The PDK used here is IHP SG13G2 with a modified .lib file: the timing, capacitance and power values were changed, while the .lef, .gds and wire RC files are unchanged. All results below are for the modified .lib, and differ from what the original PDK gives.

===== config.mk =====
export PLATFORM = ihp-sg13g2
export DESIGN_NAME = multicycle_control_fsm
export DESIGN_NICKNAME = d
export VERILOG_FILES = /design/src/rtl/mcc_pkg.sv /design/src/rtl/multicycle_control_fsm_opcode_class_decode.sv /design/src/rtl/multicycle_control_fsm.sv
export SDC_FILE = /design/constraint.sdc
export NUM_CORES = 1
export LEC_CHECK = 0
export ABC_AREA = 1
export BUFFER_PORTS_ARGS = -buffer_cell sg13g2_buf_2
export CORE_MARGIN = 25
export CORE_UTILIZATION = 55
export DETAILED_ROUTE_END_ITERATION = 16
export LIB_FILES = /design/modified/sg13g2_stdcell_typ_1p20V_25C.lib
export PLACE_DENSITY = 0.9
export SLEW_MARGIN = 20
export SYNTH_ARGS = -nofsm -noshare
export SYNTH_HDL_FRONTEND = slang
export SYNTH_SLANG_ARGS = --single-unit
export TNS_END_PERCENT = 5

===== constraint.sdc =====
create_clock -name clk -period 1.5 [get_ports clk]
set_clock_uncertainty 0.2 [all_clocks]
set_input_delay 0.225 -clock clk [delete_from_list [all_inputs] [get_ports clk]]
set_output_delay 0.225 -clock clk [all_outputs]
set_load 0.1 [all_outputs]

===== src/rtl/mcc_pkg.sv =====
// Shared types and constants for the multi-cycle control FSM.
// State encodings, opcode/alu_op constants and the legality helper.
package mcc_pkg;

  typedef enum logic [2:0] {
    S_FETCH  = 3'd0,
    S_DECODE = 3'd1,
    S_EXEC   = 3'd2,
    S_MEM    = 3'd3,
    S_WB     = 3'd4,
    S_TRAP   = 3'd5
  } state_e;

  localparam logic [5:0] OP_R    = 6'b000000;
  localparam logic [5:0] OP_LW   = 6'b000100;
  localparam logic [5:0] OP_SW   = 6'b000101;
  localparam logic [5:0] OP_ADDI = 6'b000111;
  localparam logic [5:0] OP_BEQ  = 6'b000110;
  localparam logic [5:0] OP_SLTI = 6'b000001;

  localparam logic [2:0] ALU_ADD   = 3'b011;
  localparam logic [2:0] ALU_SUB   = 3'b001;
  localparam logic [2:0] ALU_SLT   = 3'b010;
  localparam logic [2:0] ALU_FUNCT = 3'b000;

  typedef struct packed {
    logic rtype;
    logic lw;
    logic sw;
    logic addi;
    logic beq;
    logic slti;
    logic illegal;
  } op_class_t;

  function automatic logic is_legal(input logic [5:0] op);
    return op inside {OP_R, OP_LW, OP_SW, OP_ADDI, OP_BEQ, OP_SLTI};
  endfunction

endpackage


===== src/rtl/multicycle_control_fsm_opcode_class_decode.sv =====
// Opcode -> one-hot instruction class.
// Bits above the 6-bit encoding must be zero for a legal opcode.
module opcode_class_decode
  import mcc_pkg::*;
#(
  parameter int OPCODE_W = 6
) (
  input  logic [OPCODE_W-1:0] i_op,
  output op_class_t           o_cls
);

  logic       w_hi_zero;
  logic [5:0] w_lo;
  logic       w_legal;

  assign w_hi_zero = ((i_op >> 6) == '0);
  assign w_lo      = i_op[5:0];
  assign w_legal   = w_hi_zero && is_legal(w_lo);

  always_comb begin
    o_cls         = '0;
    o_cls.rtype   = w_legal && (w_lo == OP_R);
    o_cls.lw      = w_legal && (w_lo == OP_LW);
    o_cls.sw      = w_legal && (w_lo == OP_SW);
    o_cls.addi    = w_legal && (w_lo == OP_ADDI);
    o_cls.beq     = w_legal && (w_lo == OP_BEQ);
    o_cls.slti    = w_legal && (w_lo == OP_SLTI);
    o_cls.illegal = !w_legal;
  end

endmodule


===== src/rtl/multicycle_control_fsm.sv =====
// Multi-cycle FETCH/DECODE/EXEC/MEM/WB control sequencer.
// Define ILLEGAL_TRAP_EN to trap on illegal opcodes instead of NOP.
module multicycle_control_fsm
  import mcc_pkg::*;
#(
  parameter int OPCODE_W = 6,
  parameter int ALUOP_W  = 3,
  parameter int CNT_W    = 32
) (
  input  logic                clk,
  input  logic                rst,
  input  logic [OPCODE_W-1:0] opcode,
  input  logic                mem_ready,
  output logic                pc_write,
  output logic                ir_write,
  output logic                reg_dst,
  output logic                alu_src,
  output logic                memto_reg,
  output logic                reg_write,
  output logic                mem_read,
  output logic                mem_write,
  output logic                branch,
  output logic [ALUOP_W-1:0]  alu_op,
  output logic                retire,
  output logic [CNT_W-1:0]    instr_count,
  output logic [2:0]          state_o,
  output logic                trap
);

  state_e              r_state;
  state_e              w_next;
  logic [OPCODE_W-1:0] r_op_q;
  logic [CNT_W-1:0]    r_cnt;
  logic [OPCODE_W-1:0] w_dec_op;
  op_class_t           w_cls;

  logic               w_pc, w_ir, w_rd, w_as, w_mtr;
  logic               w_rw, w_mrd, w_mwr, w_br;
  logic               w_ret, w_trap, w_imm;
  logic [ALUOP_W-1:0] w_aop, w_aop_cls;

  // DECODE classifies the live opcode; later states use the latched one.
  assign w_dec_op = (r_state == S_DECODE) ? opcode : r_op_q;

  opcode_class_decode #(
    .OPCODE_W(OPCODE_W)
  ) u_dec (
    .i_op (w_dec_op),
    .o_cls(w_cls)
  );

  always_ff @(posedge clk) begin
    if (rst) begin
      r_state <= S_FETCH;
      r_op_q  <= '0;
      r_cnt   <= '0;
    end else begin
      r_state <= w_next;
      if (r_state == S_DECODE) r_op_q <= opcode;
      if (w_ret) r_cnt <= r_cnt + CNT_W'(1);
    end
  end

  always_comb begin
    w_imm     = w_cls.lw | w_cls.sw | w_cls.addi | w_cls.slti;
    w_aop_cls = ALUOP_W'(ALU_FUNCT);
    unique case (1'b1)
      w_cls.lw, w_cls.sw, w_cls.addi: w_aop_cls = ALUOP_W'(ALU_ADD);
      w_cls.slti:                     w_aop_cls = ALUOP_W'(ALU_SLT);
      w_cls.beq:                      w_aop_cls = ALUOP_W'(ALU_SUB);
      default:                        w_aop_cls = ALUOP_W'(ALU_FUNCT);
    endcase
  end

  always_comb begin
    w_next = S_FETCH;
    w_pc   = 1'b0;
    w_ir   = 1'b0;
    w_rd   = 1'b0;
    w_as   = 1'b0;
    w_mtr  = 1'b0;
    w_rw   = 1'b0;
    w_mrd  = 1'b0;
    w_mwr  = 1'b0;
    w_br   = 1'b0;
    w_ret  = 1'b0;
    w_trap = 1'b0;
    w_aop  = '0;
    case (r_state)
      S_FETCH: begin
        w_pc   = 1'b1;
        w_ir   = 1'b1;
        w_next = S_DECODE;
      end
      S_DECODE: begin
        if (!w_cls.illegal) w_next = S_EXEC;
`ifdef ILLEGAL_TRAP_EN
        else w_next = S_TRAP;
`else
        else w_next = S_FETCH;
`endif
      end
      S_EXEC: begin
        w_as  = w_imm;
        w_aop = w_aop_cls;
        w_br  = w_cls.beq;
        if (w_cls.beq) begin
          w_ret  = 1'b1;
          w_next = S_FETCH;
        end else if (w_cls.lw || w_cls.sw) begin
          w_next = S_MEM;
        end else if (w_cls.rtype || w_cls.addi || w_cls.slti) begin
          w_next = S_WB;
        end
      end
      S_MEM: begin
        w_as   = 1'b1;
        w_aop  = ALUOP_W'(ALU_ADD);
        w_mrd  = w_cls.lw;
        w_mwr  = w_cls.sw;
        w_next = S_MEM;
        if (!(w_cls.lw || w_cls.sw)) begin
          w_next = S_FETCH;
        end else if (mem_ready) begin
          w_ret  = w_cls.sw;
          w_next = w_cls.lw ? S_WB : S_FETCH;
        end
      end
      S_WB: begin
        w_rw   = 1'b1;
        w_rd   = w_cls.rtype;
        w_mtr  = w_cls.lw;
        w_as   = w_imm;
        w_aop  = w_aop_cls;
        w_ret  = 1'b1;
        w_next = S_FETCH;
      end
`ifdef ILLEGAL_TRAP_EN
      S_TRAP: begin
        w_trap = 1'b1;
        w_next = S_TRAP;
      end
`endif
      default: w_next = S_FETCH;
    endcase
  end

  assign pc_write    = w_pc  & ~rst;
  assign ir_write    = w_ir  & ~rst;
  assign reg_dst     = w_rd  & ~rst;
  assign alu_src     = w_as  & ~rst;
  assign memto_reg   = w_mtr & ~rst;
  assign reg_write   = w_rw  & ~rst;
  assign mem_read    = w_mrd & ~rst;
  assign mem_write   = w_mwr & ~rst;
  assign branch      = w_br  & ~rst;
  assign retire      = w_ret & ~rst;
  assign trap        = w_trap & ~rst;
  assign alu_op      = rst ? '0 : w_aop;
  assign instr_count = r_cnt;
  assign state_o     = r_state;

endmodule

===== ihp-sg13g2_excerpts/config.mk =====
# From ihp-sg13g2/config.mk (excerpt)
# A value set with ?= is a default, which the design's own settings replace.
export DONT_USE_CELLS += \
sg13g2_lgcp_1 \
sg13g2_sighold \
sg13g2_slgcp_1 \
sg13g2_dfrbp_2
export IO_PLACER_V ?= Metal2
export IO_PLACER_H ?= Metal3
export CORE_MARGIN ?= 17.5
export PLACE_DENSITY ?= 0.65
export MIN_ROUTING_LAYER    ?= Metal2
export MAX_ROUTING_LAYER    ?= Metal5

===== ihp-sg13g2_excerpts/tech.lef =====
# From ihp-sg13g2/lef/sg13g2_tech.lef (excerpt)
LAYER Metal2
  TYPE ROUTING ;
  DIRECTION VERTICAL ;
  PITCH 0.48 ;
  WIDTH 0.20 ;
END Metal2
LAYER Metal3
  TYPE ROUTING ;
  DIRECTION HORIZONTAL ;
  PITCH 0.42 ;
  WIDTH 0.20 ;
END Metal3
LAYER Metal4
  TYPE ROUTING ;
  DIRECTION VERTICAL ;
  PITCH 0.48 ;
  WIDTH 0.20 ;
END Metal4
LAYER Metal5
  TYPE ROUTING ;
  DIRECTION HORIZONTAL ;
  PITCH 0.42 ;
  WIDTH 0.20 ;
END Metal5
# From ihp-sg13g2/lef/sg13g2_stdcell.lef (excerpt)
SITE CoreSite
  CLASS CORE ;
  SIZE 0.48 BY 3.78 ;
END CoreSite

===== ihp-sg13g2_excerpts/setRC.tcl =====
# From ihp-sg13g2/setRC.tcl (excerpt)
# Resistance in kohm and capacitance in pF, per um of wire. Final timing uses extracted values instead.
set_layer_rc -layer Metal2 -resistance 2.53519E-03 -capacitance 1.69121E-04
set_layer_rc -layer Metal3 -resistance 1.54329E-03 -capacitance 1.82832E-04
set_layer_rc -layer Metal4 -resistance 6.31424E-04 -capacitance 1.66454E-04
set_layer_rc -layer Metal5 -resistance 6.84051E-04 -capacitance 8.57431E-05
set_wire_rc -signal -resistance 2.07259E-03 -capacitance 1.73072E-04
set_wire_rc -clock -resistance 2.48603E-03 -capacitance 1.44812E-04

===== ihp-sg13g2_excerpts/modified/cells.lib =====
/* Modified .lib (not the original IHP SG13G2 values) */
/* Excerpt of the modified library that the flow read. It holds, for a selection of cell families,
   the type with the most total area after synthesis of run 1. It also covers part of the worst
   setup path after synthesis of run 1. Delay tables are given for some arcs of that path, cut to
   the rows and columns near its slews and loads. The other tables are samples, cut to their first
   index points. Everything else is left out. */
/* /design/modified/sg13g2_stdcell_typ_1p20V_25C.lib (modified) */
library (sg13g2_stdcell_typ_1p20V_25C) {
  delay_model : table_lookup;
  capacitive_load_unit (1,pf);
  leakage_power_unit : "1pW";
  time_unit : "1ns";
  voltage_unit : "1V";
  input_threshold_pct_fall : 50;
  input_threshold_pct_rise : 50;
  nom_voltage : 1.2;
  output_threshold_pct_fall : 50;
  output_threshold_pct_rise : 50;
  slew_lower_threshold_pct_fall : 20;
  slew_lower_threshold_pct_rise : 20;
  slew_upper_threshold_pct_fall : 80;
  slew_upper_threshold_pct_rise : 80;
  power_lut_template (POWER_7x7ds1) {
    variable_1 : input_transition_time;
    variable_2 : total_output_net_capacitance;
  }
  lu_table_template (TIMING_DELAY_7x7ds1) {
    variable_1 : input_net_transition;
    variable_2 : total_output_net_capacitance;
  }
  power_lut_template (passive_POWER_7x1ds1) {
    variable_1 : input_transition_time;
  }
  cell (sg13g2_a21oi_1) {
    area : 9.072;
    cell_leakage_power : 58.3833;
    pin (Y) {
      direction : "output";
      function : "!((A1*A2)+B1)";
      timing () {
        related_pin : "A1";
        timing_sense : negative_unate;
        timing_type : combinational;
        cell_rise (TIMING_DELAY_7x7ds1) {
          index_1 ("0.0186, 0.0966, 0.174");
          index_2 ("0.001, 0.0234");
          values ( \
            "0.0398737, 0.151898", \
            "0.0617506, 0.179488", \
            "0.0737261, 0.202684" \
          );
        }
      }
    }
    pin (A1) {
      direction : "input";
      capacitance : 0.00355643;
    }
    pin (A2) {
      direction : "input";
      capacitance : 0.0035984;
    }
    pin (B1) {
      direction : "input";
      capacitance : 0.00339638;
    }
  }
  cell (sg13g2_and3_1) {
    area : 12.7008;
    cell_leakage_power : 93.8637;
    pin (X) {
      direction : "output";
      function : "(A*B*C)";
      timing () {
        related_pin : "A";
        timing_sense : positive_unate;
        timing_type : combinational;
        cell_rise (TIMING_DELAY_7x7ds1) {
          index_1 ("0.0186, 0.0966");
          index_2 ("0.001, 0.0234, 0.039");
          values ( \
            "0.0575363, 0.105925, 0.134061", \
            "0.077888, 0.126604, 0.154924" \
          );
        }
      }
    }
    pin (A) {
      direction : "input";
      capacitance : 0.00304286;
    }
    pin (B) {
      direction : "input";
      capacitance : 0.00301729;
    }
    pin (C) {
      direction : "input";
      capacitance : 0.00302698;
    }
  }
  cell (sg13g2_buf_1) {
    area : 7.2576;
    cell_leakage_power : 90.4599;
    pin (X) {
      direction : "output";
      function : "A";
    }
    pin (A) {
      direction : "input";
      capacitance : 0.00212759;
    }
  }
  cell (sg13g2_buf_4) {
    area : 14.5152;
    pin (X) {
      direction : "output";
      function : "A";
      timing () {
        related_pin : "A";
        timing_sense : positive_unate;
        timing_type : combinational;
        cell_fall (TIMING_DELAY_7x7ds1) {
          index_1 ("0.0186, 0.0966");
          index_2 ("0.001, 0.0936, 0.156");
          values ( \
            "0.0380912, 0.0772541, 0.098856", \
            "0.0609055, 0.100684, 0.122381" \
          );
        }
      }
    }
    pin (A) {
      direction : "input";
      capacitance : 0.00348002;
    }
  }
  cell (sg13g2_dfrbpq_1) {
    area : 48.9888;
    cell_leakage_power : 250.153;
    pin (Q) {
      direction : "output";
      function : "IQ";
      timing () {
        related_pin : "CLK";
        timing_sense : non_unate;
        timing_type : rising_edge;
        cell_rise (TIMING_DELAY_7x7ds1) {
          index_1 ("0.0186, 0.0966");
          index_2 ("0.108, 0.18");
          values ( \
            "0.260082, 0.373613", \
            "0.281732, 0.395335" \
          );
        }
      }
    }
    pin (CLK) {
      direction : "input";
      capacitance : 0.00293586;
      internal_power () {
        rise_power (passive_POWER_7x1ds1) {
          index_1 ("0.0186, 0.0966");
          values ( \
            "0.0195528, 0.0188691" \
          );
        }
      }
    }
    pin (D) {
      direction : "input";
      capacitance : 0.0015048;
    }
    pin (RESET_B) {
      direction : "input";
      capacitance : 0.00539186;
    }
    ff (IQ,IQN) {
      clear : "RESET_B'";
      clocked_on : "CLK";
      next_state : "D";
    }
  }
  cell (sg13g2_inv_1) {
    area : 5.4432;
    cell_leakage_power : 51.6626;
    pin (Y) {
      direction : "output";
      function : "!(A)";
      timing () {
        related_pin : "A";
        timing_sense : negative_unate;
        timing_type : combinational;
        cell_fall (TIMING_DELAY_7x7ds1) {
          index_1 ("0.0186, 0.0966");
          index_2 ("0.001, 0.0234");
          values ( \
            "0.0169012, 0.061326", \
            "0.0337316, 0.100172" \
          );
        }
      }
      internal_power () {
        related_pin : "A";
        rise_power (POWER_7x7ds1) {
          index_1 ("0.0186, 0.0966");
          index_2 ("0.001, 0.0234, 0.039");
          values ( \
            "0.00236866, 0.00304595, 0.00303663", \
            "0.00236796, 0.00266893, 0.00278852" \
          );
        }
      }
    }
    pin (A) {
      direction : "input";
      capacitance : 0.00407178;
    }
  }
  cell (sg13g2_nand2_1) {
    area : 7.2576;
    cell_leakage_power : 75.5584;
    pin (Y) {
      direction : "output";
      function : "!(A*B)";
      internal_power () {
        related_pin : "B";
        rise_power (POWER_7x7ds1) {
          index_1 ("0.0186, 0.0966");
          index_2 ("0.001, 0.0234, 0.039");
          values ( \
            "0.00341431, 0.00367255, 0.00362935", \
            "0.00314729, 0.00343428, 0.00344337" \
          );
        }
      }
    }
    pin (A) {
      direction : "input";
      capacitance : 0.00305909;
    }
    pin (B) {
      direction : "input";
      capacitance : 0.00315681;
    }
  }
  cell (sg13g2_nand3_1) {
    area : 9.072;
    pin (Y) {
      direction : "output";
      function : "!(A*B*C)";
      timing () {
        related_pin : "C";
        timing_sense : negative_unate;
        timing_type : combinational;
        cell_fall (TIMING_DELAY_7x7ds1) {
          index_1 ("0.0966, 0.174, 0.3294, 0.6408");
          index_2 ("0.001, 0.0234, 0.039");
          values ( \
            "0.0497357, 0.134258, 0.190315", \
            "0.0599334, 0.15011, 0.206905", \
            "0.0739494, 0.177257, 0.237325", \
            "0.0922374, 0.222222, 0.289457" \
          );
        }
      }
    }
    pin (A) {
      direction : "input";
      capacitance : 0.00305256;
    }
    pin (B) {
      direction : "input";
      capacitance : 0.00319006;
    }
    pin (C) {
      direction : "input";
      capacitance : 0.00315792;
    }
  }
  cell (sg13g2_nor2_1) {
    area : 7.2576;
    cell_leakage_power : 59.7049;
    pin (Y) {
      direction : "output";
      function : "!(A+B)";
    }
    pin (A) {
      direction : "input";
      capacitance : 0.00425695;
    }
    pin (B) {
      direction : "input";
      capacitance : 0.00408668;
    }
  }
  cell (sg13g2_nor4_1) {
    area : 10.8864;
    pin (Y) {
      direction : "output";
      function : "!(A+B+C+D)";
      timing () {
        related_pin : "D";
        timing_sense : negative_unate;
        timing_type : combinational;
        cell_rise (TIMING_DELAY_7x7ds1) {
          index_1 ("0.0186, 0.0966, 0.174");
          index_2 ("0.0648, 0.108");
          values ( \
            "0.570713, 0.920453", \
            "0.589539, 0.939621", \
            "0.608147, 0.958576" \
          );
        }
      }
    }
    pin (A) {
      direction : "input";
      capacitance : 0.00418145;
    }
    pin (B) {
      direction : "input";
      capacitance : 0.0042042;
    }
    pin (C) {
      direction : "input";
      capacitance : 0.00416126;
    }
    pin (D) {
      direction : "input";
      capacitance : 0.00396563;
    }
  }
  cell (sg13g2_o21ai_1) {
    area : 9.072;
    cell_leakage_power : 112.71;
    pin (Y) {
      direction : "output";
      function : "!((A1+A2)*B1)";
      timing () {
        related_pin : "A2";
        timing_sense : negative_unate;
        timing_type : combinational;
        cell_rise (TIMING_DELAY_7x7ds1) {
          index_1 ("0.0186, 0.0966, 0.174");
          index_2 ("0.001, 0.0234");
          values ( \
            "0.0479567, 0.177418", \
            "0.0720759, 0.206633", \
            "0.0890044, 0.235172" \
          );
        }
      }
    }
    pin (A1) {
      direction : "input";
      capacitance : 0.00374242;
    }
    pin (A2) {
      direction : "input";
      capacitance : 0.00370807;
    }
    pin (B1) {
      direction : "input";
      capacitance : 0.00356269;
    }
  }
  cell (sg13g2_tiehi) {
    area : 7.2576;
    cell_leakage_power : 60.9694;
    pin (L_HI) {
      direction : "output";
      function : "1";
    }
  }
  cell (sg13g2_xnor2_1) {
    area : 14.5152;
    cell_leakage_power : 186.976;
    pin (Y) {
      direction : "output";
      function : "!(A^B)";
      timing () {
        related_pin : "A";
        timing_sense : non_unate;
        timing_type : combinational;
        cell_rise (TIMING_DELAY_7x7ds1) {
          index_1 ("0.0186, 0.0966");
          index_2 ("0.001, 0.0234, 0.039");
          values ( \
            "0.0505884, 0.173366, 0.257003", \
            "0.0762022, 0.203282, 0.287257" \
          );
        }
      }
    }
    pin (A) {
      direction : "input";
      capacitance : 0.00730833;
    }
    pin (B) {
      direction : "input";
      capacitance : 0.0066148;
    }
  }
}

# results with the modified .lib
==> After elaboration in Yosys (flattened, before gate mapping) <==
Cells that the tools add are included.
{ "classes": {"n_eq_ne": 9, "reduce_logical": 14, "addsub": 1, "muxes": 24, "bitwise_logic": 13} }
{ "ops": {"columns": ["op", "count"], "rows": [
  ["$add A32 B1 Y32 const B", 1],
  ["$eq A6 B3 Y1 const B", 4],
  ["$mux W3", 7],
  ["$pmux W3 S4", 1],
  ["$mux W1", 10],
  ["$and A1 B1 Y1", 9],
  ["$eq A3 B2 Y1 const B", 2],
  ["$eq A6 B1 Y1 const B", 1],
  ["$logic_and A1 B1 Y1", 6],
  ["$logic_not A6 Y1", 1],
  ["$mux W6", 1],
  ["$pmux W2 S3", 1],
  ["$pmux W3 S2", 1],
  ["$reduce_bool A6 Y1", 1],
  ["$eq A3 B1 Y1 const B", 1],
  ["$eq A3 B3 Y1 const B", 1],
  ["$logic_not A3 Y1", 1],
  ["$logic_or A1 B1 Y1", 3],
  ["$or A1 B1 Y1", 3],
  ["$pmux W1 S3", 1],
  ["$reduce_or A3 Y1", 1],
  ["$mux W2", 1],
  ["$pmux W1 S2", 1],
  ["$reduce_or A2 Y1", 1],
  ["$not A1 Y1", 1]
]} }
{ "totals": {"word_cells": 64, "input_bits": 9, "reg_bits": 41, "output_inout_bits": 49} }

==> Depth between registers and ports, before layout <==
Gate-level depths: netlist of run 1.
{ "depth": {"word_depth": 11, "depth_mapped": 20, "ltp_nobuf": 19} }

==> Modules after synthesis <==
A second synthesis of run 1 with hierarchy kept.
{ "unflattened": {"cells_unflattened": 308, "area_unflattened_um2": 4067.8} }
{ "by_module_without_submodules": {"columns": ["module", "seq_area_each_um2", "area_per_inst_um2", "cells_each", "instances"], "rows": [
  ["multicycle_control_fsm", 2008.5, 3931.8, 290, 1],
  ["opcode_class_decode", 0.0, 136.1, 18, 1]
]} }

==> Worst setup path before layout of run 1 <==
OpenSTA, ideal clock, no wires.
{ "synth_timing": {"kind": "flip-flop to output port", "startpoint": "register r_state[0], in the netlist state_o[0]", "endpoint": "output mem_write", "path_stages_with_launch": 7, "n_path_buf": 1, "arrival_time_ns": 1.610, "setup_slack_ns": -0.535, "t_required_ns": 1.075, "path_cell_list": "dfrbpq_1 -> nand3_1 -> buf_4 -> o21ai_1 -> nor2b_2 -> inv_1 -> nor4_1"} }
{ "synth_via": {"elab_chain_len": 7, "word_cells_on_any_way": 13, "classes_between": "7 x eq/ne; 2 x mux; 1 x bitwise; 3 x reduce/logical"} }
{ "synth_lines": {"columns": ["element", "line", "rtl"], "rows": [
  ["start, declared", "multicycle_control_fsm.sv:30", "state_e r_state;"],
  ["start signal, assigned", "multicycle_control_fsm.sv:58", "r_state <= w_next;"],
  ["$eq A3 B1 Y1", "multicycle_control_fsm.sv:43", "assign w_dec_op = (r_state == S_DECODE) ? opcode : r_op_q;"],
  ["$mux W6", null, null],
  ["$eq A6 B3 Y1 (tied with other cells)", "mcc_pkg.sv:37", "return op inside {OP_R, OP_LW, OP_SW, OP_ADDI, OP_BEQ, OP_SLTI};"],
  ["$reduce_bool A6 Y1", "mcc_pkg.sv:37", null],
  ["$logic_and A1 B1 Y1", "multicycle_control_fsm_opcode_class_decode.sv:24", "o_cls.sw = w_legal && (w_lo == OP_SW);"],
  ["$mux W1 (*)", "multicycle_control_fsm.sv:89", "case (r_state)"],
  ["$and A1 B1 Y1 (*)", "multicycle_control_fsm.sv:155", "assign mem_write = w_mwr & ~rst;"],
  ["end, declared", "multicycle_control_fsm.sv:21", "output logic mem_write,"]
]} }
Mark *: on every way between the ends. The rest lies on a longest branch, timed or not.

==> Worst setup path in the final report of run 1 <==
{ "layout_timing": {"startpoint": "register r_state[1], in the netlist state_o[1]", "endpoint": "register r_state[1], in the netlist state_o[1]"} }
{ "layout_via": {"elab_chain_len": 9, "word_cells_on_any_way": 21, "classes_between": "8 x eq/ne; 6 x mux; 7 x reduce/logical"} }
{ "layout_lines": {"columns": ["element", "line", "rtl"], "rows": [
  ["$eq A3 B1 Y1", "multicycle_control_fsm.sv:43, multicycle_control_fsm.sv:89", null],
  ["$mux W6", null, null],
  ["$eq A6 B3 Y1 (tied with other cells)", "mcc_pkg.sv:37, multicycle_control_fsm_opcode_class_decode.sv:23", null],
  ["$reduce_bool A6 Y1", "mcc_pkg.sv:37", null],
  ["$logic_and A1 B1 Y1 (on tied branches)", "multicycle_control_fsm_opcode_class_decode.sv:23, multicycle_control_fsm_opcode_class_decode.sv:24", null],
  ["$logic_or A1 B1 Y1", "multicycle_control_fsm.sv:110, multicycle_control_fsm.sv:122", null],
  ["$mux W3", "multicycle_control_fsm.sv:110", "end else if (w_cls.lw || w_cls.sw) begin"],
  ["$mux W3", "multicycle_control_fsm.sv:107", "if (w_cls.beq) begin"],
  ["$pmux W3 S4 (*)", "multicycle_control_fsm.sv:89", null]
]} }
Marked as above.
A chain may end at the register's enable or synchronous reset.

==> Cells and area after synthesis of run 1, for the excerpt's cell types <==
{ "synth_cells_by_type": {"columns": ["lib_cell", "count", "total_area_um2"], "rows": [
  ["dfrbpq_1", 41, 2008.5],
  ["nand2_1", 58, 420.9],
  ["inv_1", 60, 326.6],
  ["nand3_1", 29, 263.1],
  ["nor2_1", 27, 196.0],
  ["a21oi_1", 11, 99.8],
  ["o21ai_1", 8, 72.6],
  ["buf_1", 9, 65.3],
  ["nor4_1", 6, 65.3],
  ["xnor2_1", 4, 58.1],
  ["and3_1", 2, 25.4],
  ["buf_4", 1, 14.5],
  ["tiehi", 1, 7.3],
  ["other types (12)", 50, 518.9],
  ["all cells", 307, 4142.3]
]} }

==> Cell delays on the worst setup path before layout of run 1 <==
OpenSTA, ideal clock, no wires.
{ "synth_launch": {"kind": "flip-flop to output port", "launch_clk_at_ns": 0.0000} }
{ "synth_arcs": {"columns": ["lib_cell", "arc", "edge_in_out", "in_slew_ns", "output_load_pF", "arc_delay_ns", "out_arrival_ns"], "rows": [
  ["dfrbpq_1", "CLK -> Q", "rise -> rise", 0.0000, 0.1238, 0.2798, 0.2798],
  ["nand3_1", "C -> Y", "rise -> fall", 0.2882, 0.0033, 0.0806, 0.3604],
  ["buf_4", "A -> X", "fall -> fall", 0.0461, 0.0294, 0.0582, 0.4186],
  ["o21ai_1", "A2 -> Y", "fall -> rise", 0.0230, 0.0193, 0.1556, 0.5741],
  ["nor2b_2", "B_N -> Y", "rise -> rise", 0.1828, 0.0134, 0.1248, 0.6989],
  ["inv_1", "A -> Y", "rise -> fall", 0.0604, 0.0108, 0.0506, 0.7496],
  ["nor4_1", "D -> Y", "fall -> rise", 0.0395, 0.1000, 0.8608, 1.6104]
]} }
{ "synth_path_end": {"arrival_time_ns": 1.6104, "t_required_ns": 1.0750, "setup_slack_ns": -0.5354} }

# results with the modified .lib
==> results of run 1 <==
-- worst max-delay path by stage --
stage          slack (ns)                           end
5_1_grt             -0.13  instr_count[23]$_SDFFE_PP0P_
4_1_cts             -0.01                     alu_op[1]
6_report            -0.04         state_o[1]$_SDFF_PP0_
3_5_place_dp        0.004  instr_count[29]$_SDFFE_PP0P_
3_3_place_gp         0.05  instr_count[12]$_SDFFE_PP0P_
2_1_floorplan       -0.15                     memto_reg
-- logic make-up (layout without fill, tap and decap cells) --
family          count (synthesis)  count (layout)  synth area share, %
other cells                     2              43                0.350
buf+inv                        72             195                 10.3
compound gates                 23              23                 5.39
flops                          41              41                 48.5
simple gates                  165             165                 34.0
xor+xnor                        4               4                 1.40
-- metrics by stage --
step	worst slack, ns	total power, mW	std cells
after floorplan	-0.155	2.85	348
after global placement	0.0473	2.89	411
after detailed placement	0.00408	2.90	411
after CTS	-0.0136	3.90	430
after global routing	-0.129	4.06	471
final	-0.0426	3.98	471
-- worst max-delay path: stages, from the launching register on --
cell      delay, ns
dfrbpq_2       0.11
inv_4          0.02
nand3_1        0.12
inv_1          0.07
buf_1          0.05
buf_1          0.03
buf_1          0.03
buf_1          0.04
buf_1          0.04
buf_1          0.04
buf_1          0.04
buf_1          0.03
buf_1          0.04
buf_1          0.04
buf_1          0.04
buf_1          0.04
buf_1          0.04
buf_1          0.04
buf_1          0.04
buf_1          0.04
buf_1          0.04
buf_1          0.05
buf_1          0.04
buf_1          0.04
buf_1          0.04
buf_1          0.04
nand2_1        0.04
a21oi_1        0.05
-- metal layers --
layer	GRT usage (%)	wire length, um	share of wire (%)
Metal2	16.6	5090	50
Metal3	9.39	3930	39
Metal4	0	1110	11
Metal5	0	0	0
-- power breakdown --
| group | internal, mW | switching (mW) |
|---|---|---|
| clock network | 0.732 | 0.275 |
| registers | 2.66 | 0.00498 |
| logic | 0.139 | 0.167 |
| total | 3.53 | 0.447 |
-- synth_stat cells (all sizes together) --
| cell | instances | area, um^2 |
|---|---|---|
| inv | 62 | 348 |
| nand2 | 59 | 432 |
| dfrbpq | 41 | 2010 |
| nand3 | 29 | 263 |
| nor2 | 28 | 207 |
| nand2b | 16 | 145 |
| a21oi | 11 | 99.8 |
| nand4 | 11 | 120 |
| buf | 10 | 79.8 |
| o21ai | 8 | 72.6 |
| nor4 | 6 | 65.3 |
| nor2b | 5 | 59.9 |
| nor3 | 5 | 45.4 |
| a21o | 4 | 50.8 |
| xnor2 | 4 | 58.1 |
| nand3b | 3 | 38.1 |
| and3 | 2 | 25.4 |
| and2 | 1 | 9.07 |
| tiehi | 1 | 7.26 |
| tielo | 1 | 7.26 |
-- sequential cells by signal, summed over array words and instances (netlist names) --
name,flops
state_o,3
instr_count,32
r_op_q,6
-- what timing repair did --
item,in CTS,in global routing
setup endpoints to repair,4,19
resized for setup,2,18
hold endpoints to repair,1,0
setup buffers,2,41
pin swaps,2,7
gates cloned,0,0
hold buffers,1,0
-- layout by cell type (no fill, tap or decap), types with 8 or more instances in the layout --
cell / n
buf_4: 17
tiehi: 41
a21oi_1: 11
buf_1: 54
nand2b_1: 16
nand3_1: 29
buf_2: 57
dfrbpq_1: 39
nand4_1: 11
inv_1: 58
nor2_1: 25
o21ai_1: 8
nand2_1: 55
-- area by class of cell --
class                           count  area, um^2
Fill cell                         304        1480
Multi-Input combinational cell    192        1720
Clock buffer                       16         232
Timing Repair Buffer              117        1030
Sequential cell                    41        2010
Inverter                           62         352
Tie cell                           43         312
==> flow_metrics.tcl, run 1 <==
set metrics [dict create \
    tightest_slew_ns 0.174 \
    synth.cell_area_mm2 0.00414 \
    finalCriticalPeriod_ns 1.54 \
    track_usage_pct 6.30 \
    clk_pin_slew_worst_paths_ns 0.03 \
    outcome "finished with violations" \
    final_area_mm2 0.00566 \
    period_share_pct 103 \
    drv_fanout 0 \
    globalplace.congestion 0.489 \
    clk_latency_ns 0.13 \
    r2r-start "state_o[1]$_SDFF_PP0_" \
    core_area_mm2 0.00715 \
    worst-path-max-fanout 4 \
    r2r_setup_slack_ns -0.04 \
    ir_worst_vdd_mv 6.99 \
    via_count 2508 \
    dpl.hpwl_um 6740 \
    die_area_mm2 0.0187 \
    holdPathEnd "instr_count[22]$_SDFFE_PP0P_" \
    viasPerCell 5.32 \
    arrival_ns 1.40 \
    tns_ns -0.114 \
    cts_tree "done" \
    root_buffer "buf_4" \
    antenna_left 0 \
    cts.sinks 41 \
    r2r_cells 27 \
    timing.rr.end "state_o[1]$_SDFF_PP0_" \
    synth_seq_area_share_pct 48.5 \
    syn_inst 307 \
    gr-total-overflow 0 \
    critPathKind "reg -> reg" \
    areaGrowthSynthToFinish_pct 36.7 \
    violations "negative hold slack, negative setup slack" \
    hold_class "reg -> reg" \
    yosysUniqueCellTypes 25 \
    ys_warn_count 1 \
    crit_path_start "state_o[1]$_SDFF_PP0_" \
    ys_ff_latch 41 \
    grt_pass1_wl_um 13000 \
    drive_above_1_share_pct 20.4 \
    hold_depth 2 \
    setup_viol 5 \
    die_h_um 137 \
    final_nets 475 \
    start_kind "register" \
    numCtsBuffers 9 \
    hold_viol_final 1 \
    powerDensity_mw_per_mm2 703 \
    grt_max_degree 9 \
    dr.pass1.iters 4 \
    grt_pass1_vias 2144 \
    crit_path_end_kind "register" \
    cp.required_ns 1.36 \
    cap_violations 0 \
    drt_wl_total_um 10100 \
    max_freq_mhz 648 \
    syn_area_per_cell_um2 13.5 \
    final_core_util_pct 79.3 \
    slew_violations 0 \
    initial_core_util_pct 58.0 \
    row_count 22 \
    io-pin-count 58 \
    slew-limit-headroom_pct 93.0 \
    antenna_found_initial 0 \
    drc 0 \
    die_w_um 137 \
    worstHoldStart "instr_count[22]$_SDFFE_PP0P_" \
    leakage_nw 112 \
    port_buffers 55 \
    hold_ws_ns -0.000978 \
    n_antenna_cell 0 \
    setup_ws_ns -0.0426 \
    n_tap_cell 0 \
    clk_path_buf_depth 2 \
    placed_area_mm2 0.00501 \
    wl_per_cell_um 21.5 \
    cts_max_level 3 \
    drtIter0Drc 272 \
]
Power figures use the tool's default switching activity.
==> inputs of run 2 (changes only) <==
--- a/config.mk
+++ b/config.mk
@@ -5,10 +5,9 @@
 export SDC_FILE = /design/constraint.sdc
 export NUM_CORES = 1
 export LEC_CHECK = 0
-export ABC_AREA = 1
 export BUFFER_PORTS_ARGS = -buffer_cell sg13g2_buf_2
 export CORE_MARGIN = 25
-export CORE_UTILIZATION = 55
+export CORE_UTILIZATION = 57
 export DETAILED_ROUTE_END_ITERATION = 16
 export LIB_FILES = /design/modified/sg13g2_stdcell_typ_1p20V_25C.lib
 export PLACE_DENSITY = 0.9
# results with the modified .lib
==> flow_metrics.tcl, run 2 <==
set metrics [dict create \
    outcome "complete, no violations" \
    globalplace.congestion 0.480 \
    grt_busiest_layer "Metal2" \
    holdPathEnd "state_o[0]$_SDFF_PP0_" \
    synth.cell_area_mm2 0.00500 \
    cts_max_level 3 \
    synth_commonest_cells "43 x a21oi_1, 41 x dfrbpq_1, 37 x nor2_1" \
    yosysUniqueCellTypes 30 \
    port_buffers 55 \
    period_share_pct 94.0 \
    grt_util_metal2_pct 20.4 \
    syn_inst 340 \
    leakage_nw 163 \
    cts.sinks 41 \
    syn_area_per_cell_um2 14.7 \
    setup_viol 0 \
    worst-path-max-fanout 8 \
    areaGrowthSynthToFinish_pct 22.4 \
    max_freq_mhz 709 \
    switching_share_pct 11.8 \
    grt_pass1_wl_um 16700 \
    synth_top_area_share_pct 40.2 \
    dpl.hpwl_um 8130 \
    ys_warn_count 1 \
    drtIter0Drc 243 \
    drc 0 \
    n_antenna_cell 0 \
    largest_register_ff_count 32 \
    core_area_mm2 0.00845 \
    track_usage_pct 7.24 \
    hold_depth 1 \
    hold_viol_final 0 \
    r2r_setup_slack_ns 0.18 \
    fillers 400 \
    most-common-layout-cells "57 x buf_2, 42 x a21oi_1, 41 x dfrbpq_1, 41 x tiehi, 37 x nor2_1" \
    row_count 24 \
    crit_path_start "rst" \
    hold_ws_ns 0.00178 \
    antenna_found_initial 0 \
    grt_pass1_vias 2676 \
    r2r-start "r_op_q[4]$_SDFF_PP0_" \
    io-pin-count 58 \
    slew_violations 0 \
    die_h_um 144 \
    multi_input_area_mm2 0.00270 \
    timing.rr.end "instr_count[4]$_SDFFE_PP0P_" \
    start_kind "input pin" \
    clk_path_buf_depth 2 \
    critPathKind "in -> out" \
    drive_above_1_share_pct 17.9 \
    cp_cell_sequence "dlygate4sd3_1 -> buf_2 -> buf_1 -> a21o_1 -> nor4_2 -> buf_2" \
    wl_per_cell_um 22.7 \
    slowest_delay_ns 0.22 \
    final_nets 463 \
    synth_seq_area_share_pct 40.2 \
    cpMostUsedCell "buf_2" \
    antenna_left 0 \
    metal3_usage_pct 9.79 \
    die_w_um 144 \
    finalCriticalPeriod_ns 1.41 \
    initial_core_util_pct 59.1 \
    numCtsBuffers 9 \
    gr-total-overflow 0 \
    cp_slowest_cell "dlygate4sd3_1" \
    final_core_util_pct 72.4 \
    holdBufCountCts 4 \
    ir_worst_vdd_mv 6.30 \
    hold_class "reg -> reg" \
    slew-limit-headroom_pct 89.3 \
    rsz0062_at_grt "no" \
    wl_metal4_um 351 \
    crit_path_end_kind "output pin" \
    viasPerCell 5.83 \
    p_seq_share_pct 67.4 \
    powerDensity_mw_per_mm2 650 \
    root_buffer "buf_4" \
    clk_latency_ns 0.13 \
    clockPowerShare_pct 25.3 \
    n_tap_cell 0 \
    r2r_cells 7 \
    worstHoldStart "state_o[0]$_SDFF_PP0_" \
    final_common_cell "buf_2" \
    via_count 2677 \
    power_frac_comb_pct 7.3 \
    yosys.cell_count.top_type "a21oi_1" \
    cts-resized-gates 0 \
    synth_ff_type "dfrbpq_1" \
    clk_pin_slew_worst_paths_ns 0.03 \
    p_int_mw 3.50 \
    drv_fanout 0 \
    cts_setup_buffers 0 \
    synth_top_area_cell "dfrbpq_1" \
    dr.pass1.iters 4 \
    netSwitchingPower_mw 0.468 \
    tightest_slew_ns 0.268 \
    use_metal4_pct 0.0916 \
    metal2_length_um 6080 \
    drt_wl_total_um 10400 \
    grt_max_degree 9 \
    synth_area_leaders "dfrbpq_1 40%, mux2_1 11%, a21oi_1 7.8%" \
    cp.required_ns 1.07 \
    ys_ff_latch 41 \
    seq_area_mm2 0.00201 \
    die_area_mm2 0.0206 \
    cts_tree "done" \
    cap_violations 0 \
    arrival_ns 0.99 \
    wl_metal3_um 3980 \
]
==> run 2: changes by cell type in the layout (fill, tap and decap cells not counted), moves of 12 or more <==
cell	before	now
inv_1	58	8
nor2b_1	1	32
a21oi_1	11	42
buf_1	54	32
mux2_1	0	31
nand2b_1	16	3
nand3_1	29	16
nand2_1	55	30
nor2_1	25	37
==> run 2: final cells by class <==
type / count / share of cell area [%]
flip-flops and latches: 41 / 32.8
tie cells: 43 / 5.10
clock buffers: 16 / 3.80
repair buffers: 93 / 13.3
multi-input cells: 258 / 44.2
inverters: 8 / 0.712
==> run 2: kinds of logic after synthesis <==
family	count (synthesis)	share of synthesized area, %
buffers and inverters	39	6.39
multiplexers	31	11.3
other	2	0.290
AND/OR/NAND/NOR	173	31.4
flip-flops	41	40.2
AO/OA/AOI/OAI	54	10.4
==> run 2: worst max-delay path by stage <==
stage / slack [ns] / cells past startpoint / endpoint
floorplan: -0.30 / 5 / pc_write
global placement: 0.22 / 6 / memto_reg
detailed placement: 0.20 / 7 / instr_count[5]$_SDFFE_PP0P_
CTS: 0.09 / 6 / mem_write
global route: 0.03 / 6 / retire
finish: 0.09 / 6 / reg_dst
==> run 2: through the flow <==
stage          std cells  instance area (um^2)  TNS (ns)  total power, mW  worst slack [ns]
6_report             459                  6110         0             3.97            0.0894
4_1_cts              459                  6110         0             3.98            0.0887
5_1_grt              459                  6110         0             4.06            0.0281
2_1_floorplan        381                  5340     -1.30             2.91            -0.304
3_5_place_dp         439                  5820         0             2.97             0.196
3_3_place_gp         439                  5820         0             2.96             0.224
==> run 2: power by group through the flow <==
stage,registers [mW],logic (mW),clock network (mW)
after detailed placement,2.70,0.267,0
after CTS,2.68,0.284,1.02
final,2.68,0.288,1.01
after global placement,2.70,0.261,0
after floorplan,2.71,0.196,0
after global routing,2.68,0.310,1.07
==> run 2: critical path: cells and delay by family <==
kind	cells	cell delay [ns]
buffers and inverters	4	0.53
AOI/OAI and AO/OA	1	0.15
and+or+nand+nor	1	0.08
==> run 2: metal layers <==
metal,part of all wire (%),up-vias
Metal2,58,1203
Metal5,0,-
Metal4,3.4,0
Metal1,-,1399
Metal3,38,75
==> inputs of run 3 (changes only) <==
--- a/config.mk
+++ b/config.mk
@@ -6,7 +6,6 @@
 export NUM_CORES = 1
 export LEC_CHECK = 0
 export BUFFER_PORTS_ARGS = -buffer_cell sg13g2_buf_2
-export CORE_MARGIN = 25
 export CORE_UTILIZATION = 57
 export DETAILED_ROUTE_END_ITERATION = 16
 export LIB_FILES = /design/modified/sg13g2_stdcell_typ_1p20V_25C.lib
# results with the modified .lib
==> flow_metrics.tcl, run 3 (synthesis gave the netlist of run 2 again) <==
set metrics [dict create \
    outcome "complete, no violations" \
    critPathKind "reg -> out" \
    globalplace.congestion 0.473 \
    hold_class "reg -> reg" \
    initial_core_util_pct 59.1 \
    cpMostUsedCell "nand2_1" \
    cp_slowest_cell "dfrbpq_1" \
    crit_path_end_kind "output pin" \
    hold_ws_ns 0.0112 \
    holdPathEnd "r_op_q[4]$_SDFF_PP0_" \
    drt_wl_total_um 9660 \
    row_count 24 \
    arrival_ns 0.94 \
    leakage_nw 165 \
    worst-path-max-fanout 8 \
    die_area_mm2 0.0165 \
    cts.sinks 41 \
    die_h_um 129 \
    core_area_mm2 0.00845 \
    grt_pass1_wl_um 15600 \
    clk_pin_slew_worst_paths_ns 0.03 \
    cts_setup_buffers 0 \
    r2r-start "r_op_q[5]$_SDFF_PP0_" \
    finalCriticalPeriod_ns 1.36 \
    max_freq_mhz 735 \
    seq_area_mm2 0.00201 \
    n_tap_cell 0 \
    slew_violations 0 \
    wl_per_cell_um 21.0 \
    hold_depth 2 \
    multi_input_area_mm2 0.00270 \
    cts_max_level 3 \
    drv_fanout 0 \
    port_buffers 55 \
    timing.rr.end "instr_count[9]$_SDFFE_PP0P_" \
    start_kind "register" \
    antenna_found_initial 0 \
    slowest_delay_ns 0.15 \
    drc 0 \
    areaGrowthSynthToFinish_pct 22.1 \
    root_buffer "buf_4" \
    via_count 2646 \
    ir_worst_vdd_mv 23.8 \
    grt_max_degree 9 \
    final_core_util_pct 72.3 \
    dp_cells 441 \
    r2r_setup_slack_ns 0.22 \
    cp_cell_sequence "buf_1 -> nor2_1 -> nand2_1 -> a221oi_1 -> nand2_1 -> a21oi_2 -> buf_2" \
    drtIter0Drc 129 \
    r2r_cells 7 \
    dpl.hpwl_um 7560 \
    final_area_mm2 0.00610 \
    final_nets 463 \
    setup_ws_ns 0.139 \
    period_share_pct 90.7 \
    crit_path_start "state_o[0]$_SDFF_PP0_" \
    gr-total-overflow 0 \
    cp.required_ns 1.07 \
    p_total_mw 3.96 \
    io-pin-count 58 \
    placed_area_mm2 0.00584 \
    hold_viol_final 0 \
    cap_violations 0 \
    slew-limit-headroom_pct 91.2 \
    clk_path_buf_depth 2 \
    powerDensity_mw_per_mm2 650 \
    grt_pass1_vias 2584 \
    antenna_left 0 \
    worstHoldStart "r_op_q[4]$_SDFF_PP0_" \
    largest_register_ff_count 32 \
    fillers 381 \
    clk_latency_ns 0.13 \
    rsz0062_at_grt "no" \
    final_common_cell "buf_2" \
    tightest_slew_ns 0.221 \
    stdcell_count 459 \
    tns_ns 0 \
    setup_viol 0 \
    dr.pass1.iters 4 \
    drive_above_1_share_pct 18.1 \
    place_ws_ns 0.163 \
    cts_tree "done" \
    track_usage_pct 8.21 \
    numCtsBuffers 9 \
    most-common-layout-cells "57 x buf_2, 42 x a21oi_1, 41 x dfrbpq_1, 41 x tiehi, 37 x nor2_1" \
    viasPerCell 5.76 \
    die_w_um 129 \
    n_antenna_cell 0 \
]
## run 3: cell types whose count changed in the layout (fill, tap and decap cells not counted)
cell	change
buf_4	+1
buf_1	+1
dlygate4sd3_1	-2
## run 3: worst max path at each step
stage / slack (ns) / end
after floorplan: -0.30 / pc_write
after global placement: 0.19 / instr_count[31]$_SDFFE_PP0P_
after detailed placement: 0.16 / instr_count[29]$_SDFFE_PP0P_
after CTS: 0.15 / alu_src
after global routing: 0.07 / retire
final: 0.14 / alu_op[1]
## run 3: power by group
part	internal (mW)	switching [mW]
clock network	0.732	0.275
registers	2.66	0.0163
logic	0.100	0.177
## run 3: critical path, delay by kind of cell (launching register included)
family	cells	cell delay, ns
compound gates	2	0.21
flops	1	0.15
simple gates	3	0.24
buf+inv	2	0.22
## run 3: layer usage
metal / up-vias / track usage (%) / wire (um)
Metal1: 1402 / - / -
Metal2: 1174 / 23.0 / 5580
Metal3: 68 / 11.3 / 3740
Metal4: 2 / 0 / 317
Metal5: - / 0 / 24
## run 3: final cells by class
| class | count | share of cell area (%) |
|---|---|---|
| clock buffers | 16 | 3.80 |
| repair buffers | 93 | 13.2 |
| flip-flops and latches | 41 | 32.9 |
| inverters | 8 | 0.713 |
| multi-input cells | 258 | 44.3 |
| tie cells | 43 | 5.11 |
## run 3: timing repair
item | CTS | global route
hold buffers | 2 | 0
hold endpoints to repair | 2 | 0
resized for setup | 0 | 0
